--- src/rtl/mem_arb_pkg.sv ---
// mem_arb_pkg: states, owner indices and default parameters shared by the memory port arbiter
`timescale 1ns/1ps
package mem_arb_pkg;
  typedef enum logic [1:0] {IDLE, ACCESS, DONE} state_t;
  localparam int OWN_IF = 0;
  localparam int OWN_DM = 1;
  localparam int OWN_LD = 2;
  localparam int N_OWN = 3;
  localparam int DEF_ADDR_W = 10;
  localparam int DEF_DATA_W = 32;
  localparam int DEF_MEM_LAT = 2;
  localparam int DEF_STARVE_MAX = 4;
endpackage

--- src/rtl/mem_port_arbiter_if.sv ---
// mem_port_arbiter_if: requester and memory-side signals of the arbiter; ld_* exist only with LOADER_PORT_EN
`timescale 1ns/1ps
interface mem_port_arbiter_if
  import mem_arb_pkg::*;
  #(parameter int ADDR_W = DEF_ADDR_W, parameter int DATA_W = DEF_DATA_W) ();
  logic halted;
  logic if_req, if_gnt, if_rvalid;
  logic [ADDR_W-1:0] if_addr;
  logic dm_req, dm_we, dm_gnt, dm_rvalid;
  logic [ADDR_W-1:0] dm_addr;
  logic [DATA_W-1:0] dm_wdata;
`ifdef LOADER_PORT_EN
  logic ld_req, ld_we, ld_gnt, ld_rvalid;
  logic [ADDR_W-1:0] ld_addr;
  logic [DATA_W-1:0] ld_wdata;
`endif
  logic [DATA_W-1:0] rdata;
  logic mem_en, mem_we;
  logic [ADDR_W-1:0] mem_addr;
  logic [DATA_W-1:0] mem_wdata, mem_rdata;
  logic busy;
  modport slave (
    input halted, if_req, if_addr, dm_req, dm_we, dm_addr, dm_wdata, mem_rdata,
`ifdef LOADER_PORT_EN
    input ld_req, ld_we, ld_addr, ld_wdata,
    output ld_gnt, ld_rvalid,
`endif
    output if_gnt, if_rvalid, dm_gnt, dm_rvalid, rdata, mem_en, mem_we, mem_addr, mem_wdata, busy
  );
  modport master (
    output halted, if_req, if_addr, dm_req, dm_we, dm_addr, dm_wdata, mem_rdata,
`ifdef LOADER_PORT_EN
    output ld_req, ld_we, ld_addr, ld_wdata,
    input ld_gnt, ld_rvalid,
`endif
    input if_gnt, if_rvalid, dm_gnt, dm_rvalid, rdata, mem_en, mem_we, mem_addr, mem_wdata, busy
  );
endinterface

--- src/rtl/mem_arb_pick.sv ---
// mem_arb_pick: one-hot priority pick ld > dm > if, with a promoted if jumping ahead of dm
`timescale 1ns/1ps
module mem_arb_pick
  import mem_arb_pkg::*;
(
  input  logic [N_OWN-1:0] req,
  input  logic             promote,
  output logic [N_OWN-1:0] win
);
  assign win[OWN_LD] = req[OWN_LD];
  assign win[OWN_DM] = req[OWN_DM] & ~req[OWN_LD] & ~(promote & req[OWN_IF]);
  assign win[OWN_IF] = req[OWN_IF] & ~req[OWN_LD] & (promote | ~req[OWN_DM]);
endmodule

--- src/rtl/mem_port_arbiter.sv ---
// mem_port_arbiter: serialises fetch/data/loader accesses to a single-port memory; LOADER_PORT_EN adds the ld port
`timescale 1ns/1ps
module mem_port_arbiter
  import mem_arb_pkg::*;
#(
  parameter int ADDR_W     = DEF_ADDR_W,
  parameter int DATA_W     = DEF_DATA_W,
  parameter int MEM_LAT    = DEF_MEM_LAT,
  parameter int STARVE_MAX = DEF_STARVE_MAX
) (
  input logic clk1,
  input logic rst_n,
  mem_port_arbiter_if.slave bus
);
  localparam int SW = STARVE_MAX > 0 ? $clog2(STARVE_MAX + 1) : 1;
  localparam int LW = MEM_LAT > 1 ? $clog2(MEM_LAT) : 1;
  state_t state, nxt_state;
  logic [SW-1:0] starve_cnt, nxt_starve;
  logic [LW-1:0] lat;
  logic [N_OWN-1:0] req, win, gnt, rvalid, owner;
  logic decide, promote, sat, if_live, lat_done;
  logic mem_en, mem_we;
  logic [ADDR_W-1:0] mem_addr;
  logic [DATA_W-1:0] mem_wdata, rdata;
  logic ld_req, ld_we;
  logic [ADDR_W-1:0] ld_addr;
  logic [DATA_W-1:0] ld_wdata;
`ifdef LOADER_PORT_EN
  assign ld_req = bus.ld_req;
  assign ld_we = bus.ld_we;
  assign ld_addr = bus.ld_addr;
  assign ld_wdata = bus.ld_wdata;
  assign bus.ld_gnt = gnt[OWN_LD];
  assign bus.ld_rvalid = rvalid[OWN_LD];
`else
  logic unused_ld;
  assign ld_req = 1'b0;
  assign ld_we = 1'b0;
  assign ld_addr = '0;
  assign ld_wdata = '0;
  assign unused_ld = ^{gnt[OWN_LD], rvalid[OWN_LD]};
`endif
  mem_arb_pick u_pick (.req(req), .promote(promote), .win(win));
  always_ff @(posedge clk1 or negedge rst_n)
    if (!rst_n) state <= IDLE;
    else state <= nxt_state;
  always_comb nxt_state = decide ? (|win ? ACCESS : IDLE) : (lat_done ? DONE : state);
  always_comb begin
    if_live = bus.if_req & ~bus.halted;
    req = '0;
    req[OWN_IF] = if_live;
    req[OWN_DM] = bus.dm_req;
    req[OWN_LD] = ld_req;
    decide = state == IDLE || state == DONE;
    sat = starve_cnt == SW'(STARVE_MAX);
    promote = STARVE_MAX != 0 && sat;
    // the grant cycle still has a stale counter, so it never ends the access
    lat_done = state == ACCESS && !mem_en && lat == '0;
    nxt_starve = !decide ? starve_cnt : (!if_live || win[OWN_IF]) ? '0 : sat ? starve_cnt : starve_cnt + 1'b1;
  end
  always_ff @(posedge clk1 or negedge rst_n) begin
    if (!rst_n) begin
      starve_cnt <= '0;
      lat <= '0;
      gnt <= '0;
      rvalid <= '0;
      owner <= '0;
      mem_en <= 1'b0;
      mem_we <= 1'b0;
      mem_addr <= '0;
      mem_wdata <= '0;
      rdata <= '0;
    end else begin
      starve_cnt <= nxt_starve;
      gnt <= decide ? win : '0;
      mem_en <= decide & |win;
      rvalid <= lat_done ? owner : '0;
      lat <= mem_en ? LW'(MEM_LAT - 1) : (state == ACCESS && lat != '0) ? lat - 1'b1 : lat;
      if (lat_done) rdata <= bus.mem_rdata;
      if (decide && |win) begin
        owner <= win;
        mem_addr <= win[OWN_LD] ? ld_addr : win[OWN_DM] ? bus.dm_addr : bus.if_addr;
        mem_we <= win[OWN_LD] ? ld_we : win[OWN_DM] & bus.dm_we;
        mem_wdata <= win[OWN_LD] ? ld_wdata : bus.dm_wdata;
      end
    end
  end
  assign bus.if_gnt = gnt[OWN_IF];
  assign bus.dm_gnt = gnt[OWN_DM];
  assign bus.if_rvalid = rvalid[OWN_IF];
  assign bus.dm_rvalid = rvalid[OWN_DM];
  assign bus.rdata = rdata;
  assign bus.mem_en = mem_en;
  assign bus.mem_we = mem_we;
  assign bus.mem_addr = mem_addr;
  assign bus.mem_wdata = mem_wdata;
  assign bus.busy = state != IDLE;
endmodule

--- src/flat_wrapper.sv ---
// flat-port wrapper written by rule: the top's interface ports become plain ports
module mem_port_arbiter_flat import mem_arb_pkg::*;
#(
  parameter int ADDR_W     = DEF_ADDR_W,
  parameter int DATA_W     = DEF_DATA_W,
  parameter int MEM_LAT    = DEF_MEM_LAT,
  parameter int STARVE_MAX = DEF_STARVE_MAX
)
  (clk1, rst_n, bus_halted, bus_if_req, bus_if_addr, bus_dm_req, bus_dm_we, bus_dm_addr, bus_dm_wdata, bus_mem_rdata, bus_if_gnt, bus_if_rvalid, bus_dm_gnt, bus_dm_rvalid, bus_rdata, bus_mem_en, bus_mem_we, bus_mem_addr, bus_mem_wdata, bus_busy);
  mem_port_arbiter_if #(.ADDR_W(ADDR_W), .DATA_W(DATA_W)) bus_i ();
  input logic clk1;
  input logic rst_n;
  input wire logic [$bits(bus_i.halted)-1:0] bus_halted;
  input wire logic [$bits(bus_i.if_req)-1:0] bus_if_req;
  input wire logic [$bits(bus_i.if_addr)-1:0] bus_if_addr;
  input wire logic [$bits(bus_i.dm_req)-1:0] bus_dm_req;
  input wire logic [$bits(bus_i.dm_we)-1:0] bus_dm_we;
  input wire logic [$bits(bus_i.dm_addr)-1:0] bus_dm_addr;
  input wire logic [$bits(bus_i.dm_wdata)-1:0] bus_dm_wdata;
  input wire logic [$bits(bus_i.mem_rdata)-1:0] bus_mem_rdata;
  output wire logic [$bits(bus_i.if_gnt)-1:0] bus_if_gnt;
  output wire logic [$bits(bus_i.if_rvalid)-1:0] bus_if_rvalid;
  output wire logic [$bits(bus_i.dm_gnt)-1:0] bus_dm_gnt;
  output wire logic [$bits(bus_i.dm_rvalid)-1:0] bus_dm_rvalid;
  output wire logic [$bits(bus_i.rdata)-1:0] bus_rdata;
  output wire logic [$bits(bus_i.mem_en)-1:0] bus_mem_en;
  output wire logic [$bits(bus_i.mem_we)-1:0] bus_mem_we;
  output wire logic [$bits(bus_i.mem_addr)-1:0] bus_mem_addr;
  output wire logic [$bits(bus_i.mem_wdata)-1:0] bus_mem_wdata;
  output wire logic [$bits(bus_i.busy)-1:0] bus_busy;
  assign bus_i.halted = bus_halted;
  assign bus_i.if_req = bus_if_req;
  assign bus_i.if_addr = bus_if_addr;
  assign bus_i.dm_req = bus_dm_req;
  assign bus_i.dm_we = bus_dm_we;
  assign bus_i.dm_addr = bus_dm_addr;
  assign bus_i.dm_wdata = bus_dm_wdata;
  assign bus_i.mem_rdata = bus_mem_rdata;
  assign bus_if_gnt = bus_i.if_gnt;
  assign bus_if_rvalid = bus_i.if_rvalid;
  assign bus_dm_gnt = bus_i.dm_gnt;
  assign bus_dm_rvalid = bus_i.dm_rvalid;
  assign bus_rdata = bus_i.rdata;
  assign bus_mem_en = bus_i.mem_en;
  assign bus_mem_we = bus_i.mem_we;
  assign bus_mem_addr = bus_i.mem_addr;
  assign bus_mem_wdata = bus_i.mem_wdata;
  assign bus_busy = bus_i.busy;
  mem_port_arbiter #(.ADDR_W(ADDR_W), .DATA_W(DATA_W), .MEM_LAT(MEM_LAT), .STARVE_MAX(STARVE_MAX)) u_core (.clk1(clk1), .rst_n(rst_n), .bus(bus_i));
endmodule
--- config.mk ---
export PLATFORM = asap7
export DESIGN_NAME = mem_port_arbiter_flat
export DESIGN_NICKNAME = d
export VERILOG_FILES = /design/src/rtl/mem_arb_pkg.sv /design/src/rtl/mem_port_arbiter_if.sv /design/src/rtl/mem_arb_pick.sv /design/src/rtl/mem_port_arbiter.sv /design/src/flat_wrapper.sv
export SDC_FILE = /design/constraint.sdc
export NUM_CORES = 1
export LEC_CHECK = 0
export ABC_AREA = 1
export BUFFER_PORTS_ARGS = -buffer_cell BUFx2_ASAP7_75t_R
export CAP_MARGIN = 20
export CORE_MARGIN = 1.2
export CORE_UTILIZATION = 25
export CORNER = TC
export CTS_CLUSTER_DIAMETER = 50
export DETAILED_ROUTE_END_ITERATION = 6
export PLACE_DENSITY = 0.53
export SETUP_SLACK_MARGIN = 40.0
export SYNTH_ARGS = -nofsm -noshare
export SYNTH_HDL_FRONTEND = slang
export SYNTH_SLANG_ARGS = --single-unit
--- constraint.sdc ---
# times in ps, capacitances in fF
create_clock -name clk1 -period 210 [get_ports clk1]
set_input_delay 10.5 -clock clk1 [delete_from_list [all_inputs] [get_ports clk1]]
set_output_delay 10.5 -clock clk1 [all_outputs]
set_load 5 [all_outputs]
==> results.toml, run 1 <==
[placed_design]
place_hpwl_um = 1080
placement.io_buffers = 170
place_worst_setup_slack_ps = -6.69
dpl_cell_area_um2 = 80.2
gpl.final_weighted_congestion = 0.512

[outcome]
result_of_the_run = "complete, but fails checks"
violated_checks = "setup timing"

[layout]
drive_above_1_share_pct = 62.5
layout.filler_cells = 1031
insertedDiodeCount = 0
fin_area_um2 = 112
final_util_pct = 48.1
syn_to_final_growth_pct = 87.0
nets = 1111

[route]
wl_m4_um = 148
wl_m2_um = 642
detail-route-antenna-nets = 0
drt_drc_violations_left = 0
drt_pre_antenna_iters = 4
drt-vias-per-instance = 5.12
routed_wl_um = 1770
route.vias.total = 5828
first_iter_violations = 74
wire_per_inst_um = 1.55
routed-wl-m3_um = 888

[synth]
yosys.cell_types.count = 23
post_synth.cell_area_avg_um2 = 0.152
synthesis.area_um2 = 60.0
netlist_top_cells_area = "DFFASRHQNx1_ASAP7_75t_R, NAND2x1_ASAP7_75t_R, OAI21x1_ASAP7_75t_R"
yosys.cell_count.top_type = "DFFASRHQNx1_ASAP7_75t_R"
yosysWarnings = 1
synth-main-ff-cell = "DFFASRHQNx1_ASAP7_75t_R"
async_reset_ff_share_pct = 100
synthesis.instances = 396
yosysSeqAreaShare_pct = 55.6
synth.cells.most_frequent = "DFFASRHQNx1_ASAP7_75t_R, INVx1_ASAP7_75t_R, NAND2x1_ASAP7_75t_R"
ys_ff_latch = 88
synth_top_cell_area_share_pct = 55.6
netlist.top_cell.by_area = "DFFASRHQNx1_ASAP7_75t_R"

[floorplanning]
dieWidth_um = 17.9
placement_rows = 56
core-area_um2 = 234
floorplan.initialDensity_pct = 25.7
die_height_um = 17.9
num_io_pins = 171
area_of_the_die_um2 = 320

[critical_path]
worst-endpoint-required_ps = 261
path_max_fanout = 16
timing_worst_setup_path_type = "flip-flop to flip-flop"
setup.worst_path.end_class = "flip-flop"
worstRegToRegCells = 4
worst_ep_arrival_time_ps = 268
worst_setup_path_start_kind = "flip-flop"

[cts]
root_driver = "BUFx4_ASAP7_75t_R"
tritoncts_num_sinks = 88
worst_setup_hold_path_clk_slew_ps = 28
clk_path_buf_depth = 2
tritoncts_clock_tree = "done"
clk_latency_ps = 66
cts-htree-levels = 3
tritoncts.num_buffers = 9

[power_and_ir_drop]
combPwrFrac_pct = 62.9
seqPwrFrac_pct = 28.3
ir_worst_vdd_v = 0.0108
power.static_leakage_uw = 0.0891
internal_power_uw = 2050
total_power_consumption_of_the_routed_design_uw = 3470
switching_share_pct = 41.0
pwr-share-clk_pct = 8.8
netSwitchingPower_uw = 1420
power.density_nw_per_um2 = 30900

[worst_hold_path]
hold_depth = 6
min-delay-path-class = "primary input to flip-flop"

[job]
max_cap_violations = 0

[sta]
finalClockSkew_ps = 4.38
slew_violations = 0
maxSlewHeadroom_pct = 73.8
period_needed_ps = 217
final.period_utilization_pct = 103
setup-violations-final = 45
whs_ps = 7.14
rsz0062_at_grt = "true"
postLayoutSetupSlackWorst_ps = -6.76
fmax_mhz = 4610
report.final.hold_viol_count = 0
worst_slew_pin_tran_ps = 83.8

[global_route]
grt_usage_pct = 6.13
first_global_vias = 5445
grt-ovfl-total = 0
global_route_wire_length_before_repair_um = 2580
grt_max_degree = 41
==> per-stage QoR <==
stage	TNS (ps)	instances
global route	-803	1138
finish	-105	1138
floorplan	0	483
global placement	-45.2	772
CTS	-70.6	1018
detailed placement	-160	772
==> worst max-delay path, cell delays in order, from the launching register on <==
cell and delay [ps]:
DFFASRHQNx1_ASAP7_75t_R 65, BUFx3_ASAP7_75t_R 29, NAND2x2_ASAP7_75t_R 33, BUFx6f_ASAP7_75t_R 37
OA21x2_ASAP7_75t_R 27
==> routing by layer <==
metal,vias to the layer above,GRT usage [%],part of all wire [%]
M1,2347,-,-
M2,3081,12.8,36
M3,313,12.4,50
M4,87,2.34,8.4
M5,0,2.39,4.9
M6,0,0,0
M7,-,0,0
==> flip-flops by register name, summed over array words and instances (netlist names) <==
register	count
u_core.bus.mem_wdata	32
u_core.bus.rdata	32
u_core.bus.mem_addr	10
u_core.starve_cnt	3
u_core.gnt	2
u_core.owner	2
u_core.rvalid	2
u_core.state	2
u_core.bus.mem_en	1
u_core.bus.mem_we	1
u_core.lat	1
==> final cells by class <==
type,instances,area (µm²),area share [%]
Inverter,86,3.91,3.48
Clock buffer,11,1.27,1.13
Clock inverter,5,0.481,0.429
Tie cell,88,3.85,3.43
Sequential cell,88,33.4,29.7
Timing Repair Buffer,545,44.4,39.6
Tap cell,112,3.27,2.91
Multi-Input combinational cell,203,21.7,19.3
==> cells by family after synthesis <==
family / share of synthesized area [%]
and+or+nand+nor: 15.7
buffers and inverters: 10.7
xor gates and xnor gates: 0.534
other: 0.0729
AOI/OAI and AO/OA: 17.4
DFF: 55.6
==> path summary, 6_finish.rpt <==
check,start,to,slack (ps)
min in group asynchronous,rst_n,u_core.bus.rdata[2]$_DFFE_PN0P_,9
max in group asynchronous,rst_n,u_core.bus.mem_we$_DFFE_PN0P_,112
worst min-delay path,bus_halted,u_core.starve_cnt[0]$_DFFE_PN0P_,7
worst max-delay path,u_core.state[0]$_DFFE_PN0P_,u_core.bus.mem_wdata[16]$_DFFE_PN0P_,-7
worst max register to register,u_core.state[0]$_DFFE_PN0P_,u_core.bus.mem_wdata[16]$_DFFE_PN0P_,-7
worst min register to register,u_core.bus.rdata[13]$_DFFE_PN0P_,u_core.bus.rdata[13]$_DFFE_PN0P_,56
==> timing repair <==
item,4_1_cts,5_1_grt
hold buffers,170,93
hold endpoints to repair,168,75
pin swaps,18,19
setup buffers,55,26
gates resized for setup,123,3
setup endpoints to repair,168,168
cloned,5,1
==> power groups by stage <==
stage | Clock (µW) | Combinational (µW) | Sequential (µW)
2_1_floorplan | 0 | 1210 | 1000
6_report | 305 | 2180 | 982
3_3_place_gp | 0 | 1530 | 1020
3_5_place_dp | 0 | 1540 | 1020
4_1_cts | 315 | 2030 | 983
5_1_grt | 330 | 2280 | 998
==> layout by cell type (no fill, tap or decap) <==
cell type and n:
XOR2x2_ASAP7_75t_R 1, DFFASRHQNx1_ASAP7_75t_R 88, BUFx6f_ASAP7_75t_R 16, AO21x1_ASAP7_75t_R 4, TIEHIx1_ASAP7_75t_R 88, BUFx3_ASAP7_75t_R 171, XNOR2x2_ASAP7_75t_R 1, BUFx2_ASAP7_75t_R 352
OA21x2_ASAP7_75t_R 33, INVx6_ASAP7_75t_R 1, INVx3_ASAP7_75t_R 2, BUFx12f_ASAP7_75t_R 5, AND3x4_ASAP7_75t_R 2, BUFx8_ASAP7_75t_R 2, INVx4_ASAP7_75t_R 2, AND2x2_ASAP7_75t_R 11
NOR2x1_ASAP7_75t_R 5, AOI21x1_ASAP7_75t_R 21, BUFx4f_ASAP7_75t_R 1, OR3x1_ASAP7_75t_R 2, OAI21x1_ASAP7_75t_R 36, NOR2x2_ASAP7_75t_R 1, INVx2_ASAP7_75t_R 5, INVx5_ASAP7_75t_R 2
NAND2x2_ASAP7_75t_R 20, INVx1_ASAP7_75t_R 79, AO21x2_ASAP7_75t_R 1, NAND2x1_ASAP7_75t_R 62, BUFx4_ASAP7_75t_R 9, AND2x4_ASAP7_75t_R 3
(Power assumes the default switching activity.)
==> inputs of run 2 (changes only) <==
--- a/config.mk
+++ b/config.mk
@@ -5,9 +5,7 @@
 export SDC_FILE = /design/constraint.sdc
 export NUM_CORES = 1
 export LEC_CHECK = 0
-export ABC_AREA = 1
 export BUFFER_PORTS_ARGS = -buffer_cell BUFx2_ASAP7_75t_R
-export CAP_MARGIN = 20
 export CORE_MARGIN = 1.2
 export CORE_UTILIZATION = 25
 export CORNER = TC
==> results.toml, run 2 <==
[placed_design]
placement.io_buffers = 170
place_hpwl_um = 1190
dp_cells = 771
place_worst_setup_slack_ps = -19.3
gpl.final_weighted_congestion = 0.534
dpl_cell_area_um2 = 78.3

[power_and_ir_drop]
ir_worst_vdd_v = 0.00782
internal_power_uw = 1950
pwr-share-clk_pct = 10.0
switching_share_pct = 38.4
netSwitchingPower_uw = 1220
power.static_leakage_uw = 0.0825
power.density_nw_per_um2 = 31100
seqPwrFrac_pct = 27.7
total_power_consumption_of_the_routed_design_uw = 3160
combPwrFrac_pct = 62.3

[sta]
postLayoutSetupSlackWorst_ps = -17.6
rsz0062_at_grt = "true"
maxSlewHeadroom_pct = 72.1
whs_ps = 5.47
period_needed_ps = 228
finalClockSkew_ps = 3.59
slew_violations = 0
setup-violations-final = 77
report.final.hold_viol_count = 0
worst_slew_pin_tran_ps = 89.4
fmax_mhz = 4390
final.period_utilization_pct = 108

[route]
route.vias.total = 5613
routed-wl-m3_um = 903
wl_m2_um = 610
detail-route-antenna-nets = 0
drt_drc_violations_left = 0
drt-vias-per-instance = 5.53
wire_per_inst_um = 1.72
first_iter_violations = 73
drt_pre_antenna_iters = 4
wl_m4_um = 133
routed_wl_um = 1750

[critical_path]
timing.critical_path.slowest_cell_delay_ps = 63
critPathSlowestCell = "DFFASRHQNx1_ASAP7_75t_R"
setup.worst_path.end_class = "flip-flop"
worst_setup_path_start_kind = "flip-flop"
timing_worst_setup_path_type = "flip-flop to flip-flop"
cpMostUsedCell = "BUFx3_ASAP7_75t_R"
path_max_fanout = 6
timing.critical_path.buf_inv = 3
worst_ep_arrival_time_ps = 276
worst-endpoint-required_ps = 258
path_delay_family = "simple AND/OR/NAND/NOR gates"
cp_cell_sequence = "BUFx3 -> AND4x2 -> BUFx3 -> BUFx6f -> AND2x4 -> AO21x2"

[synth]
ys_ff_latch = 88
synth_top_cell_area_share_pct = 58.1
synthesis.area_um2 = 57.4
yosysWarnings = 1
yosysSeqAreaShare_pct = 58.1
synth-main-ff-cell = "DFFASRHQNx1_ASAP7_75t_R"
yosys.cell_types.count = 28
netlist.top_cell.by_area = "DFFASRHQNx1_ASAP7_75t_R"
synth.cells.most_frequent = "DFFASRHQNx1_ASAP7_75t_R, INVx1_ASAP7_75t_R, AO21x1_ASAP7_75t_R"
synthesis.instances = 392
yosys.cell_count.top_type = "DFFASRHQNx1_ASAP7_75t_R"
netlist_top_cells_area = "DFFASRHQNx1_ASAP7_75t_R, AO21x1_ASAP7_75t_R, INVx1_ASAP7_75t_R"
post_synth.cell_area_avg_um2 = 0.147
async_reset_ff_share_pct = 100

[layout]
mostFrequentLayoutCell = "BUFx2_ASAP7_75t_R"
nets = 990
reg.largest.list = "u_core.bus.mem_wdata x32, u_core.bus.rdata x32, u_core.bus.mem_addr x10"
drive_above_1_share_pct = 60.1
final-instance-count-excl-fill = 1015
insertedDiodeCount = 0
syn_to_final_growth_pct = 77.1
most-common-layout-cells = "BUFx2_ASAP7_75t_R, BUFx3_ASAP7_75t_R, DFFASRHQNx1_ASAP7_75t_R, TIEHIx1_ASAP7_75t_R, INVx1_ASAP7_75t_R"
fin_area_um2 = 102

[global_route]
grt_usage_pct = 6.90
grt-ovfl-total = 0
grt_max_degree = 37
first_global_vias = 5654
global_route_wire_length_before_repair_um = 2690

[worst_hold_path]
min-delay-path-class = "primary input to async pin"

[cts]
tritoncts.num_buffers = 9
cts-htree-levels = 3
worst_setup_hold_path_clk_slew_ps = 28
root_driver = "BUFx4_ASAP7_75t_R"
tritoncts_num_sinks = 88
clk_latency_ps = 64
clk_path_buf_depth = 2
tritoncts_clock_tree = "done"

[floorplanning]
num_io_pins = 171
placement_rows = 55
core-area_um2 = 224
floorplan.initialDensity_pct = 25.7
die_height_um = 17.6
dieWidth_um = 17.6
area_of_the_die_um2 = 308

[job]
max_cap_violations = 0

[outcome]
violated_checks = "setup timing"
result_of_the_run = "complete, but fails checks"
run 2: cell count changes in the layout (fill, tap and decap cells not counted), moves of 24 or more:
| cell | previous run | this run |
|---|---|---|
| OA21x2_ASAP7_75t_R | 33 | 3 |
| AO21x2_ASAP7_75t_R | 1 | 31 |
| BUFx3_ASAP7_75t_R | 171 | 147 |
| NAND2x1_ASAP7_75t_R | 62 | 4 |
| AO21x1_ASAP7_75t_R | 4 | 50 |
| OAI21x1_ASAP7_75t_R | 36 | 1 |
| BUFx2_ASAP7_75t_R | 352 | 259 |
| AND3x1_ASAP7_75t_R | 0 | 31 |
run 2: repair_timing:
action | CTS | global route
gates cloned | 6 | 1
resized for setup | 143 | 6
hold buffers | 165 | 3
pin swaps | 64 | 16
hold endpoints to repair | 143 | 3
setup endpoints to repair | 167 | 167
setup buffers | 28 | 25
run 2: cells by family (layout without fill, tap and decap cells):
logic type	count (synthesis)	in the layout	share of synthesized area (%)
buffers and inverters	110	535	10.0
AOI/OAI and AO/OA	99	100	16.9
and+or+nand+nor	94	94	14.9
DFF	88	88	58.1
other	1	88	0.0761
run 2: layout make-up:
class,count,area [µm²]
Timing Repair Buffer,429,35.5
Inverter,90,4.08
Fill cell,1154,122
Clock inverter,1,0.0875
Sequential cell,88,33.4
Clock buffer,15,1.72
Multi-Input combinational cell,194,20.0
Tap cell,110,3.21
Tie cell,88,3.85
run 2: power groups by stage:
stage | logic (µW) | clock network, µW | registers (µW)
2_1_floorplan | 1070 | 0 | 890
3_3_place_gp | 1490 | 0 | 894
3_5_place_dp | 1490 | 0 | 894
4_1_cts | 1870 | 324 | 877
5_1_grt | 2050 | 338 | 889
6_report | 1970 | 315 | 878
run 2: path summary, 6_finish.rpt:
kind / startpoint / endpoint / slack (ps) / cells after the start
min in group clk1: bus_if_addr[6] / u_core.bus.mem_addr[6]$_DFFE_PN0P_ / 6 / 4
worst min-delay path: rst_n / u_core.bus.mem_wdata[1]$_DFFE_PN0P_ / 5 / 5
worst min register to register: u_core.owner[0]$_DFFE_PN0P_ / u_core.owner[0]$_DFFE_PN0P_ / 64 / 1
max in group asynchronous: rst_n / u_core.bus.rdata[4]$_DFFE_PN0P_ / 159 / 5
worst max register to register: u_core.lat$_DFFE_PN0P_ / u_core.bus.rdata[18]$_DFFE_PN0P_ / -18 / 6
worst max-delay path: u_core.lat$_DFFE_PN0P_ / u_core.bus.rdata[18]$_DFFE_PN0P_ / -18 / 6
run 2: stage by stage:
step	TNS (ps)	utilization [%]
after floorplan	-741	-
after global placement	-511	35.0
after detailed placement	-768	35.0
after CTS	-694	44.2
after global routing	-1178	45.5
final	-693	45.5
run 2: worst min-delay path, cell delays in order:
cell and delay [ps]:
BUFx2_ASAP7_75t_R 13, BUFx2_ASAP7_75t_R 15, BUFx2_ASAP7_75t_R 16, BUFx3_ASAP7_75t_R 20
BUFx6f_ASAP7_75t_R 30
run 2: per-layer routing:
layer	part of all wire [%]	vias to the layer above	track usage [%]
M6	0	0	0
M2	35	3002	13.5
M4	7.6	123	2.06
M7	0	-	0
M3	52	319	14.9
M1	-	2169	-
M5	5.8	0	3.13
==> inputs of run 3 (changes only) <==
--- a/config.mk
+++ b/config.mk
@@ -5,13 +5,13 @@
 export SDC_FILE = /design/constraint.sdc
 export NUM_CORES = 1
 export LEC_CHECK = 0
-export BUFFER_PORTS_ARGS = -buffer_cell BUFx2_ASAP7_75t_R
+export BUFFER_PORTS_ARGS = -buffer_cell BUFx4_ASAP7_75t_R
 export CORE_MARGIN = 1.2
 export CORE_UTILIZATION = 25
 export CORNER = TC
 export CTS_CLUSTER_DIAMETER = 50
 export DETAILED_ROUTE_END_ITERATION = 6
-export PLACE_DENSITY = 0.53
+export PLACE_DENSITY = 0.52
 export SETUP_SLACK_MARGIN = 40.0
 export SYNTH_ARGS = -nofsm -noshare
 export SYNTH_HDL_FRONTEND = slang
==> constraint.sdc (replaced) <==
# times in ps, capacitances in fF
create_clock -name clk1 -period 280 [get_ports clk1]
set_input_delay 14 -clock clk1 [delete_from_list [all_inputs] [get_ports clk1]]
set_output_delay 14 -clock clk1 [all_outputs]
set_load 5 [all_outputs]
==> results.toml, run 3 (synthesis gave the netlist of run 2 again) <==
[outcome]
result_of_the_run = "finished, final reports clean"

[sta]
maxSlewHeadroom_pct = 24.6
report.final.hold_viol_count = 0
setup-violations-final = 0
period_needed_ps = 234
worst_slew_pin_tran_ps = 241
rsz0062_at_grt = "true"
fmax_mhz = 4270
slew_violations = 0
setup_total_negative_slack_ps = 0
final.period_utilization_pct = 83.7
finalClockSkew_ps = 4.10

[layout]
ff_latch_area_um2 = 33.4
reg.largest.list = "u_core.bus.mem_wdata x32, u_core.bus.rdata x32, u_core.bus.mem_addr x10"
final-instance-count-excl-fill = 903
layout.filler_cells = 1150
final_util_pct = 41.9
nets = 878
mostFrequentLayoutCell = "BUFx4_ASAP7_75t_R"
syn_to_final_growth_pct = 63.2
multi_input_area_um2 = 18.3
drive_above_1_share_pct = 53.3
insertedDiodeCount = 0
most-common-layout-cells = "BUFx4_ASAP7_75t_R, BUFx2_ASAP7_75t_R, DFFASRHQNx1_ASAP7_75t_R, TIEHIx1_ASAP7_75t_R, INVx1_ASAP7_75t_R"

[critical_path]
worst-endpoint-required_ps = 339
worst_setup_path_start_kind = "flip-flop"
setup.worst_path.end_class = "flip-flop"
path_max_fanout = 12
cp_cell_sequence = "INVx3 -> OR3x1 -> AO21x2 -> OA211x2"
timing_worst_setup_path_type = "flip-flop to flip-flop"
timing.critical_path.slowest_cell_delay_ps = 81
worst_ep_arrival_time_ps = 293
critPathSlowestCell = "DFFASRHQNx1_ASAP7_75t_R"

[cts]
root_driver = "BUFx4_ASAP7_75t_R"
tritoncts.num_buffers = 9
worst_setup_hold_path_clk_slew_ps = 27
clk_path_buf_depth = 2
cts-htree-levels = 3
tritoncts_num_sinks = 88
tritoncts_clock_tree = "done"
clk_latency_ps = 65

[floorplanning]
dieWidth_um = 17.6
placement_rows = 55
core-area_um2 = 224
die_height_um = 17.6
area_of_the_die_um2 = 308
floorplan.initialDensity_pct = 25.7
num_io_pins = 171

[global_route]
grt_max_degree = 53
first_global_vias = 5144
grt-ovfl-total = 0
global_route_wire_length_before_repair_um = 2580
grt_usage_pct = 6.65

[placed_design]
place_hpwl_um = 1160
dp_cells = 751
gpl.final_weighted_congestion = 0.515
placement.io_buffers = 170

[route]
routed_wl_um = 1630
first_iter_violations = 96
route.vias.total = 4991
drt_pre_antenna_iters = 3
drt_drc_violations_left = 0
drt-vias-per-instance = 5.53
wire_per_inst_um = 1.81
detail-route-antenna-nets = 0

[power_and_ir_drop]
power.static_leakage_uw = 0.0716
ir_worst_vdd_v = 0.00557
power.density_nw_per_um2 = 22900

[worst_hold_path]
min-delay-path-class = "primary input to flip-flop"

[job]
max_cap_violations = 0
-- run 3: path summary, 6_finish.rpt --
kind                                                  start                              endpoint  slack, ps  cells after the start
setup / recovery           u_core.starve_cnt[0]$_DFFE_PN0P_    u_core.bus.mem_addr[5]$_DFFE_PN0P_         46                      4
hold / removal                             bus_dm_wdata[24]  u_core.bus.mem_wdata[24]$_DFFE_PN0P_          5                      4
setup reg to reg           u_core.starve_cnt[0]$_DFFE_PN0P_    u_core.bus.mem_addr[5]$_DFFE_PN0P_         46                      4
hold reg to reg                 u_core.owner[0]$_DFFE_PN0P_           u_core.owner[0]$_DFFE_PN0P_         59                      1
max in group asynchronous                             rst_n      u_core.bus.rdata[29]$_DFFE_PN0P_        156                      5
min in group asynchronous                             rst_n      u_core.bus.rdata[17]$_DFFE_PN0P_         17                      5
-- run 3: stage by stage --
stage | cell area [µm²] | hold slack (ps) | setup WS (ps) | total power (µW)
2_1_floorplan | 61.3 | -7.16 | 47.7 | 1470
3_3_place_gp | 81.4 | 43.4 | 20.7 | 1860
3_5_place_dp | 81.4 | 43.8 | 15.9 | 1860
4_1_cts | 93.2 | 0.397 | 32.7 | 2160
5_1_grt | 93.7 | 0.298 | 36.6 | 2240
6_report | 93.7 | 5.06 | 45.6 | 2150
-- run 3: final cells by class --
cell class	instances	share of cell area (%)
Multi-Input combinational cell	193	19.5
Tap cell	110	3.42
Clock buffer	11	1.38
Clock inverter	5	0.700
Inverter	90	4.28
Tie cell	88	4.11
Timing Repair Buffer	318	31.0
Sequential cell	88	35.6
-- run 3: repair_timing --
action	CTS	global route
endpoints found under the setup margin	70	31
gates resized for setup	8	3
hold buffers	123	2
gates cloned	2	0
pin swaps	0	1
hold endpoints to repair	130	2
setup buffers	5	4
-- run 3: worst max-delay path: cells and delay by family (launching register included) --
family,cells,cell delay [ps]
AND/OR/NAND/NOR,1,40
AO/OA/AOI/OAI,2,88
buffers and inverters,1,16
flip-flops,1,81
-- run 3: routing by layer --
metal / GRT usage (%) / routed length [µm] / up-vias
M4: 1.65 / 105 / 120
M1: - / - / 1943
M3: 13.3 / 776 / 257
M7: 0 / 0 / -
M6: 0 / 0 / 0
M5: 3.12 / 118 / 0
M2: 14.5 / 631 / 2671
-- run 3: where the power goes --
part / leakage [µW] / switching, µW / total (µW) / internal, µW
Combinational: 0.0544 / 655 / 1260 / 602
Clock: 0.00215 / 134 / 229 / 94.4
Sequential: 0.0150 / 60.2 / 661 / 601
